**src/rtl/imem_fetch_unit.sv**
```systemverilog
// Instruction fetch from a small programmable word memory: registered 1-cycle response,
// misaligned/out-of-range fault reporting, stall-and-hold backpressure, consumed-response counter.
module imem_fetch_unit #(
   parameter int DEPTH = 16,
   parameter int AW    = 32
) (
   input  logic          clk,
   input  logic          reset,
   input  logic          req_valid,
   input  logic [AW-1:0] req_addr,
   output logic          req_ready,
   output logic          rsp_valid,
   input  logic          rsp_ready,
   output logic [31:0]   rsp_inst,
   output logic [1:0]    rsp_fault,
   input  logic          prog_we,
   input  logic [AW-1:0] prog_addr,
   input  logic [31:0]   prog_data,
   output logic [15:0]   fetch_count
);
   localparam int IW = $clog2(DEPTH);
   localparam logic [AW-1:0] LIMIT = AW'(4 * DEPTH);
   localparam logic [1:0] F_OK  = 2'b00;
   localparam logic [1:0] F_MIS = 2'b01;
   localparam logic [1:0] F_OOR = 2'b10;

   function automatic logic [31:0] init_word(input int idx);
      case (idx)
         0:       return 32'h0022_1825;
         1:       return 32'h24A4_0015;
         2:       return 32'hACE6_0005;
         3:       return 32'h1128_0007;
         default: return 32'h0000_0000;
      endcase
   endfunction

   // Misalignment is tested first so it wins over out-of-range.
   function automatic logic [1:0] classify(input logic [AW-1:0] addr);
      if (addr[1:0] != 2'b00) return F_MIS;
      if (addr >= LIMIT)      return F_OOR;
      return F_OK;
   endfunction

   logic [31:0]   mem [DEPTH];
   logic [IW-1:0] req_idx;
   logic [IW-1:0] prog_idx;
   logic [1:0]    req_fault;
   logic          prog_hit;
   logic          accept;

   logic          vld_p1;
   logic [31:0]   inst_p1;
   logic [1:0]    fault_p1;
   logic [15:0]   count;

   assign req_idx   = req_addr[IW+1:2];
   assign prog_idx  = prog_addr[IW+1:2];
   assign req_fault = classify(req_addr);
   assign prog_hit  = prog_we && (classify(prog_addr) == F_OK);
   assign req_ready = !vld_p1 || rsp_ready;
   assign accept    = req_valid && req_ready;

   // Memory words are never touched by reset; the read below sees the pre-write word.
   for (genvar i = 0; i < DEPTH; i++) begin : g_word
      logic [31:0] word = init_word(i);
      always_ff @(posedge clk) begin
         if (prog_hit && prog_idx == IW'(i))
            word <= prog_data;
      end
      assign mem[i] = word;
   end

   // Stage p1: registered response, held while the consumer stalls
   always_ff @(posedge clk) begin
      if (reset) begin
         vld_p1   <= 1'b0;
         inst_p1  <= '0;
         fault_p1 <= F_OK;
      end else if (accept) begin
         vld_p1   <= 1'b1;
         fault_p1 <= req_fault;
         inst_p1  <= (req_fault == F_OK) ? mem[req_idx] : 32'h0000_0000;
      end else if (rsp_ready) begin
         vld_p1   <= 1'b0;
      end
   end

   always_ff @(posedge clk) begin
      if (reset)
         count <= '0;
      else if (vld_p1 && rsp_ready)
         count <= count + 16'd1;
   end

   assign rsp_valid   = vld_p1;
   assign rsp_inst    = inst_p1;
   assign rsp_fault   = fault_p1;
   assign fetch_count = count;
endmodule

```
**config.mk**
```make
export PLATFORM = asap7
export DESIGN_NAME = imem_fetch_unit
export DESIGN_NICKNAME = d
export VERILOG_FILES = /design/src/rtl/imem_fetch_unit.sv
export SDC_FILE = /design/constraint.sdc
export NUM_CORES = 1
export LEC_CHECK = 0
export BUFFER_PORTS_ARGS = -buffer_cell BUFx4_ASAP7_75t_R
export CAP_MARGIN = 10
export CORE_UTILIZATION = 45
export CORNER = TC
export CTS_CLUSTER_DIAMETER = 50
export CTS_CLUSTER_SIZE = 8
export DETAILED_ROUTE_END_ITERATION = 7
export PLACE_DENSITY = 0.75
export SYNTH_ARGS = -nofsm -noshare
export SYNTH_HDL_FRONTEND = slang
export SYNTH_SLANG_ARGS = --single-unit
```
**constraint.sdc**
```tcl
# times in ps, capacitances in fF
create_clock -name clk -period 460 [get_ports clk]
set_input_delay 23 -clock clk [delete_from_list [all_inputs] [get_ports clk]]
set_output_delay 23 -clock clk [all_outputs]
set_load 5 [all_outputs]
```
==> results of run 1 <==
[worst reg2reg max path: stages (launching register included)]
cell	delay (ps)
DFFHQNx1	64
OR4x1	43
OR5x1	73
OR5x1	62
XNOR2x2	32
AND2x2	19
[where the power goes]
| group | internal [mW] | total (mW) | switching (mW) | leakage, nW |
|---|---|---|---|---|
| clock | 1.16 | 1.82 | 0.658 | 41.3 |
| combinational | 0.0839 | 0.231 | 0.147 | 297 |
| sequential | 1.47 | 1.47 | 0.000599 | 123 |
| total | 2.72 | 3.52 | 0.806 | 462 |
[registers in the layout (all words and copies together) (netlist names)]
register     cells
rsp_fault        2
fetch_count     16
rsp_valid        1
rsp_inst        32
g_word.word    512
[layout by cell type (no fill, tap or decap), types with 10 or more instances in the layout]
cell / Yosys / routed
BUFx4: 0 / 151
OR4x1: 18 / 18
OA33x2: 31 / 31
AO21x1: 125 / 125
BUFx16f: 0 / 72
NAND2x1: 204 / 204
NOR2x1: 69 / 69
BUFx6f: 33 / 41
OA211x2: 194 / 194
BUFx3: 72 / 37
AND3x1: 10 / 10
DFFHQNx1: 563 / 563
BUFx2: 287 / 59
OR5x1: 519 / 519
INVx1: 575 / 574
AND4x2: 10 / 10
AND2x2: 14 / 14
AO32x1: 31 / 31
OA21x2: 576 / 576
[routing by layer]
| metal | vias up | GRT usage, % | routed length, µm |
|---|---|---|---|
| M1 | 12100 | - | - |
| M2 | 18500 | 28.7 | 3910 |
| M3 | 2915 | 23.6 | 5250 |
| M4 | 251 | 3.26 | 1560 |
| M5 | 2 | 2.20 | 269 |
| M6 | 0 | 0 | 0 |
| M7 | - | 0 | 0 |
[stage by stage]
step                instances  power, mW
floorplan                3393       1.67
global placement         3491       1.72
detailed placement       3491       1.72
CTS                      3638       3.52
global route             3638       3.58
finish                   3638       3.52
[final cells by class]
class	count	area share, %
Timing Repair Buffer	295	6.77
Clock inverter	6	0.364
Multi-Input combinational cell	1836	43.3
Tap cell	281	1.83
Sequential cell	563	36.6
Clock buffer	82	5.59
Inverter	575	5.61
[cell families (layout without fill, tap and decap cells)]
group | count (synthesis) | in the layout
compound gates | 966 | 966
xor+xnor | 7 | 7
buf+inv | 994 | 958
flops | 563 | 563
simple gates | 863 | 863
[worst min-delay path by stage]
stage	from	endpoint	slack, ps
4_1_cts	req_addr[29]	rsp_fault[1]	0.06
5_1_grt	prog_data[12]	g_word[6].word[12]	3
6_report	prog_data[7]	g_word[5].word[7]	7
3_3_place_gp	reset	rsp_valid	46
3_5_place_dp	reset	rsp_valid	46
2_1_floorplan	reset	rsp_valid	18
[cell usage after synthesis]
library cell    n
OA21x2        576
INVx1         575
DFFHQNx1      563
OR5x1         519
BUFx2         287
NAND2x1       204
OA211x2       194
AO21x1        125
BUFx3          72
NOR2x1         69
BUFx6f         33
AO32x1         31
OA33x2         31
BUFx4f         20
OR4x1          18
AND2x2         14
AND3x1         10
AND4x2         10
BUFx12f         7
OR2x2           7
XNOR2x2         7
OAI21x1         5
OR3x1           5
AND5x1          4
AND4x1          2
AO31x2          1
AOI211x1        1
AOI21x1         1
AOI22x1         1
NOR3x1          1
==> impl_metrics.tcl, run 1 <==
set metrics [dict create \
    grt_use_total_pct 11.9 \
    worst-slew-pin-transition_ps 235 \
    min_path_type "in -> reg" \
    synth-simple-area-share_pct 21.8 \
    yosysTopAreaCellShare_pct 39.1 \
    yosysWarnings 1 \
    crit_required_ps 548 \
    dpl-instance-area_um2 418 \
    p_leak_nw 462 \
    fin_crit_sh_pct 66.8 \
    detail-route-antenna-nets 0 \
    clk_path_buf_depth 3 \
    final_area_um2 449 \
    crit_fanout 98 \
    critPathMaxStageDelay_ps 71 \
    worst_path_most_repeated_cell "OR5x1" \
    skew_ps 10.7 \
    via_per_inst 9.27 \
    fp.dieW_um 32.5 \
    synthDistinctLibCells 30 \
    synthXorXnorAreaFrac_pct 0.267 \
    portBuffers 152 \
    synth_comb_area_leader "compound AO/OA/AOI/OAI gates" \
    row_count 112 \
    netlist_instances 3393 \
    place_congestion 0.561 \
    nets 3452 \
    die_y_um 32.5 \
    start_kind "primary input" \
    reg2reg_depth 5 \
    cp-endpoint "g_word[3].word[29]" \
    setup_slack_ps 153 \
    rrSetupSlack_ps 154 \
    synth.area.top_cells "DFFHQNx1, OR5x1, OA21x2" \
    worstSetupPathDepth 7 \
    grt_pass1_vias 28600 \
    synthToLayoutAreaGrowth_pct 6.94 \
    crit_path_end_kind "flop" \
    synth_adder_area_share_pct 0 \
    clock_latency_ps 103 \
    slew_headroom_pct 26.7 \
    io_pins 153 \
    rsz0062_at_grt "false" \
    setup_tns_ps 0 \
    crit_family "simple AND/OR/NAND/NOR gates" \
    path_cells "BUFx4 -> OR4x1 -> OR5x1 -> OR2x2 -> BUFx10 -> OR5x1 -> OA21x2" \
    drv_cap 0 \
    numCtsBuffers 80 \
    crit_start "prog_addr[30]" \
    yosys.area.top_type "DFFHQNx1" \
    holdBufCountCts 59 \
    reg2reg_from "fetch_count[3]" \
    ys_seq_area_share_pct 39.1 \
    path_clk_slew_ps 10 \
    drt_iter0_drc 915 \
    slowest_stage "OR5x1" \
    pre_cts_slack_ps 79.4 \
    final_core_util_pct 48.7 \
    ir_drop_uv 3100 \
    wl_um 11000 \
    whs_path_depth 4 \
    synth_seq_cells 563 \
    core_area_um2 923 \
    cts_tree "done" \
    power_density_nw_per_um2 7850 \
    min_period_ps 307 \
    arrival_ps 395 \
    rr_endpoint "fetch_count[13]" \
    cts_sinks 563 \
    grt_overflow 0 \
    final-hold-violation-count 0 \
    cts_setup_buffers 0 \
    synth_fp_nets 3494 \
    critical_path_class "in -> reg" \
    fillers 4360 \
    synth-compound-area-share_pct 24.2 \
    seqCellArea_um2 164 \
    drc 0 \
    die_area_um2 1060 \
    grt_start_max_net_pins 129 \
    critPathBufInv 2 \
    whs_ps 6.74 \
    start_util_pct 45.5 \
    fmax_mhz 3260 \
    multi_input_area_um2 194 \
    setup_viol 0 \
    dr.pass1.iters 6 \
    cts-resized-gates 0 \
    antenna_cells 0 \
    drive_gt1_share_pct 36.5 \
    dp_hpwl_um 5810 \
    drv_slew 0 \
    num_vias 33700 \
    h-tree-depth 3 \
    grt_first_pass_wirelength_um 16200 \
    post_synth.cell_area_avg_um2 0.124 \
    status "completed" \
    wl_per_cell_um 3.02 \
    netlist_area_um2 420 \
    cts_root_buf "BUFx8" \
]
Power figures use the tool's default switching activity.
==> run 2, diff against run 1 <==
==> constraint.sdc (replaced) <==
# times in ps, capacitances in fF
create_clock -name clk -period 295 [get_ports clk]
set_input_delay 14.75 -clock clk [delete_from_list [all_inputs] [get_ports clk]]
set_output_delay 14.75 -clock clk [all_outputs]
set_load 5 [all_outputs]
==> run 2 against run 1 <==
Total power is 57% higher. Clock power is 56% higher. Flip-flop and latch count stayed put. Sequential share of layout area is 1.1 points lower. Largest cell class unchanged. Final area is 3.2% higher. Hold slack worse by 1.9 ps. Setup slack worse by 140 ps.
==> impl_metrics.tcl, run 2 (synthesis gave the netlist of run 1 again) <==
set metrics [dict create \
    start_kind "flop" \
    min_path_type "in -> reg" \
    min_period_ps 285 \
    setup_tns_ps 0 \
    clk_path_buf_depth 3 \
    reg2reg_depth 5 \
    dp_hpwl_um 6620 \
    antenna_cells 0 \
    via_per_inst 9.07 \
    worst-slew-pin-transition_ps 156 \
    fmax_mhz 3510 \
    mostFrequentLayoutCells "OA21x2, INVx1, DFFHQNx1, OR5x1, NAND2x1" \
    ir_drop_uv 6320 \
    final-hold-violation-count 0 \
    portBuffers 152 \
    start_util_pct 45.5 \
    fin_crit_sh_pct 96.5 \
    grt_start_max_net_pins 93 \
    die_area_um2 1060 \
    drt_iter0_drc 962 \
    drv_slew 0 \
    die_y_um 32.5 \
    crit_start "fetch_count[5]" \
    final_common_cell "OA21x2" \
    core_area_um2 923 \
    drv_cap 0 \
    reg2reg_from "fetch_count[5]" \
    slew_headroom_pct 51.2 \
    rsz0062_at_grt "false" \
    p_leak_nw 491 \
    h-tree-depth 3 \
    cts_root_buf "BUFx8" \
    critical_path_class "reg -> reg" \
    grt_pass1_vias 29000 \
    arrival_ps 372 \
    grt_first_pass_wirelength_um 16600 \
    clock_latency_ps 105 \
    final_core_util_pct 50.2 \
    rr_endpoint "fetch_count[13]" \
    whs_ps 4.82 \
    power_density_nw_per_um2 11900 \
    crit_fanout 7 \
    largest_register_ffs 512 \
    drive_gt1_share_pct 38.8 \
    num_vias 34100 \
    detail-route-antenna-nets 0 \
    drc 0 \
    setup_viol 0 \
    cp-endpoint "fetch_count[13]" \
    wl_per_cell_um 2.98 \
    dr.pass1.iters 6 \
    nets 3580 \
    row_count 112 \
    synthToLayoutAreaGrowth_pct 10.3 \
    crit_required_ps 382 \
    place_congestion 0.580 \
    grt_overflow 0 \
    path_clk_slew_ps 10 \
    crit_path_end_kind "flop" \
    status "completed" \
    rrSetupSlack_ps 10 \
    cts_sinks 563 \
    cts_tree "done" \
    wl_um 11200 \
    fp.dieW_um 32.5 \
    regMostFlops "g_word.word" \
    grt_use_total_pct 12.2 \
    io_pins 153 \
    numCtsBuffers 80 \
    skew_ps 10.9 \
]
run 2: changes by cell type in the layout (fill, tap and decap cells not counted):
cell	before	now
OR5x2	0	1
BUFx3	37	70
BUFx10	6	3
BUFx4	151	152
OR5x1	519	518
BUFx6f	41	106
BUFx2	59	91
run 2: stage by stage:
step | std cells | setup WS (ps) | total power [mW] | area (µm²)
after floorplan | 3393 | 2.67 | 2.60 | 420
after global placement | 3586 | -24.7 | 2.69 | 430
after detailed placement | 3586 | -30.5 | 2.70 | 430
after CTS | 3765 | 2.25 | 5.50 | 463
after global routing | 3766 | 1.59 | 5.60 | 463
final | 3766 | 10.3 | 5.51 | 463
run 2: final cells by class:
type	instances	area, µm²
flip-flops and latches	563	164
fillers	4327	460
clock buffers	82	25.1
clock inverters	6	1.63
repair buffers	423	44.6
well taps	281	8.19
multi-input cells	1836	194
inverters	575	25.2
run 2: worst min-delay path by stage:
stage                       start             endpoint  slack (ps)  cells after the start
floorplan                   reset            rsp_valid           9                      1
global placement            reset            rsp_valid          38                      2
detailed placement          reset            rsp_valid          38                      2
CTS                  req_addr[29]         rsp_inst[25]           1                      5
global route        prog_data[21]  g_word[12].word[21]           3                      5
finish               req_addr[29]         rsp_inst[26]           5                      5
run 2: report_power, final:
part / switching, mW / internal, mW
Clock: 1.03 / 1.82
Sequential: 0.000954 / 2.29
Combinational: 0.234 / 0.146
Total: 1.26 / 4.25
run 2: what timing repair did:
action | in CTS | in global routing
setup endpoints to repair | 0 | 2
resized for setup | 0 | 2
endpoints found under the hold margin | 547 | 0
hold buffers | 91 | 0
setup buffers | 0 | 1
run 2: critical path, stage by stage (launching register included):
cell and delay [ps]:
DFFHQNx1 52, OR4x1 40, OR5x2 67, OR5x1 58, XNOR2x2 32, AND2x2 19
run 2: metal layers:
metal | wire, µm | GRT usage (%) | part of all wire [%] | up-vias
M7 | 0 | 0 | 0 | -
M6 | 6 | 0 | 0.053 | 0
M5 | 269 | 2.17 | 2.4 | 4
M4 | 1800 | 3.52 | 16 | 254
M3 | 5260 | 23.7 | 47 | 3102
M2 | 3890 | 29.9 | 35 | 18500
M1 | - | - | - | 12300
==> run 3, diff against run 2 <==
--- a/config.mk
+++ b/config.mk
@@ -12,7 +12,7 @@
 export CTS_CLUSTER_DIAMETER = 50
 export CTS_CLUSTER_SIZE = 8
 export DETAILED_ROUTE_END_ITERATION = 7
-export PLACE_DENSITY = 0.75
+export PLACE_DENSITY = 0.74
 export SYNTH_ARGS = -nofsm -noshare
 export SYNTH_HDL_FRONTEND = slang
 export SYNTH_SLANG_ARGS = --single-unit
==> run 3 against run 2 <==
Hold slack worse by 0.21 ps. Clock power hardly changed. Routed wire length is 0.29% lower. Register-to-register slack better by 3 ps. Core utilization is 0.12 points higher. Maximum frequency is 1.1% higher. Combinational power is 2% higher. Highest routed layer is now M5. Largest power group unchanged. Clock skew is 0.16 ps lower. Total power is 0.13% higher. Sequential share of layout area is 0.084 points lower. Setup slack better by 3.0 ps. Via count is 0.68% lower.
==> impl_metrics.tcl, run 3 (synthesis gave the netlist of run 1 again) <==
set metrics [dict create \
    grt_overflow 0 \
    cts_sinks 563 \
    p_leak_nw 493 \
    dp_hpwl_um 6620 \
    path_clk_slew_ps 10 \
    cts_tree "done" \
    synthToLayoutAreaGrowth_pct 10.6 \
    status "completed" \
    critical_path_class "reg -> reg" \
    final_common_cell "OA21x2" \
    num_vias 33900 \
    dr.pass1.iters 4 \
    detail-route-antenna-nets 0 \
    nets 3589 \
    skew_ps 10.8 \
    worst-slew-pin-transition_ps 196 \
    clock_latency_ps 102 \
    fmax_mhz 3550 \
    final-hold-violation-count 0 \
    setup_viol 0 \
    mostFrequentLayoutCells "OA21x2, INVx1, DFFHQNx1, OR5x1, NAND2x1" \
    drv_cap 0 \
    min_path_type "in -> reg" \
    drt_iter0_drc 994 \
    rsz0062_at_grt "false" \
    drv_slew 0 \
    pwr-share-seq_pct 41.5 \
    row_count 112 \
    numCtsBuffers 80 \
    fp.dieW_um 32.5 \
    via_per_inst 8.99 \
    p_clk_share_pct 51.5 \
    drc 0 \
    swShare_pct 22.4 \
    wl_per_cell_um 2.97 \
    crit_path_end_kind "flop" \
    whs_path_depth 4 \
    crit_fanout 6 \
    arrival_ps 368 \
    die_area_um2 1060 \
    grt_start_max_net_pins 99 \
    crit_required_ps 382 \
    reg2reg_from "fetch_count[5]" \
    regMostFlops "g_word.word" \
    critPathMaxStageDelay_ps 65 \
    whs_endpoint "g_word[1].word[19]" \
    cts_setup_buffers 0 \
    h-tree-depth 3 \
    whs_ps 4.61 \
    holdBufCountCts 88 \
    rrSetupSlack_ps 13 \
    place_congestion 0.577 \
    slowest_stage "OR5x1" \
    antenna_cells 0 \
    core_area_um2 923 \
    fin_crit_sh_pct 95.5 \
    ir_drop_uv 5750 \
    grt_use_total_pct 12.2 \
    cts-resized-gates 0 \
    start_util_pct 45.5 \
    power_density_nw_per_um2 11900 \
    grt_first_pass_wirelength_um 16600 \
    wl_um 11200 \
    start_kind "flop" \
    clk_path_buf_depth 3 \
    die_y_um 32.5 \
    rr_endpoint "fetch_count[13]" \
    io_pins 153 \
    worst_path_most_repeated_cell "OR5x1" \
    drive_gt1_share_pct 38.9 \
    reg2reg_depth 5 \
    combPwrFrac_pct 7.0 \
    min_from "prog_data[19]" \
    min_period_ps 282 \
    portBuffers 152 \
    cts_root_buf "BUFx8" \
    largest_register_ffs 512 \
    grt_pass1_vias 28800 \
    slew_headroom_pct 38.9 \
    p_switching_mw 1.24 \
    path_cells "OR4x1 -> OR5x1 -> OR5x1 -> XNOR2x2 -> AND2x2" \
    power.internal_mw 4.29 \
    setup_tns_ps 0 \
]
run 3: changes by cell type in the layout (fill, tap and decap cells not counted):
cell,previous run,this run
BUFx24,1,2
INVx8,3,1
BUFx6f,106,102
CKINVDCx11,2,0
BUFx10,3,8
BUFx2,91,88
BUFx4,152,151
OR5x1,518,519
OR5x2,1,0
BUFx16f,72,74
BUFx3,70,81
run 3: worst max-delay path: cells and delay by family (launching register included):
| kind | cells | cell delay (ps) |
|---|---|---|
| AND/OR/NAND/NOR | 4 | 183 |
| flip-flops | 1 | 52 |
| XOR/XNOR | 1 | 32 |
run 3: worst max-delay path by stage:
stage / from / end / slack [ps] / cells after the start
floorplan: fetch_count[3] / fetch_count[13] / 3 / 6
global placement: prog_addr[30] / g_word[11].word[26] / -29 / 8
detailed placement: prog_addr[30] / g_word[8].word[14] / -28 / 8
CTS: fetch_count[5] / fetch_count[13] / 13 / 5
global route: rsp_valid / rsp_fault[1] / 2 / 8
finish: fetch_count[5] / fetch_count[13] / 13 / 5
run 3: power by group through the flow:
stage	sequential [mW]	clock, mW	combinational, mW
2_1_floorplan	2.34	0	0.255
3_3_place_gp	2.34	0	0.359
3_5_place_dp	2.34	0	0.360
4_1_cts	2.29	2.84	0.382
5_1_grt	2.29	2.92	0.399
6_report	2.29	2.84	0.387
run 3: per-stage QoR:
step                area (µm²)  utilization (%)  instances  total power, mW  setup WS, ps
finish                     464             50.3       3773             5.52          13.3
global route               464             50.3       3773             5.61          1.84
CTS                        464             50.3       3773             5.51          13.0
detailed placement         431             46.8       3599             2.70         -27.8
global placement           431             46.8       3599             2.70         -28.7
floorplan                  420                -       3393             2.60          2.67
run 3: final cells by class:
cell class | count | area (µm²)
well taps | 281 | 8.19
fillers | 4419 | 458
clock inverters | 2 | 0.583
clock buffers | 84 | 25.7
repair buffers | 432 | 46.1
multi-input cells | 1836 | 194
flip-flops and latches | 563 | 164
inverters | 575 | 25.2
run 3: layer usage:
layer	wire length, µm	GRT usage [%]	vias up
M7	0	0	-
M2	4000	30.1	18300
M4	1720	3.55	250
M1	-	-	12300
M6	0	0	0
M5	237	1.86	0
M3	5240	23.9	3020
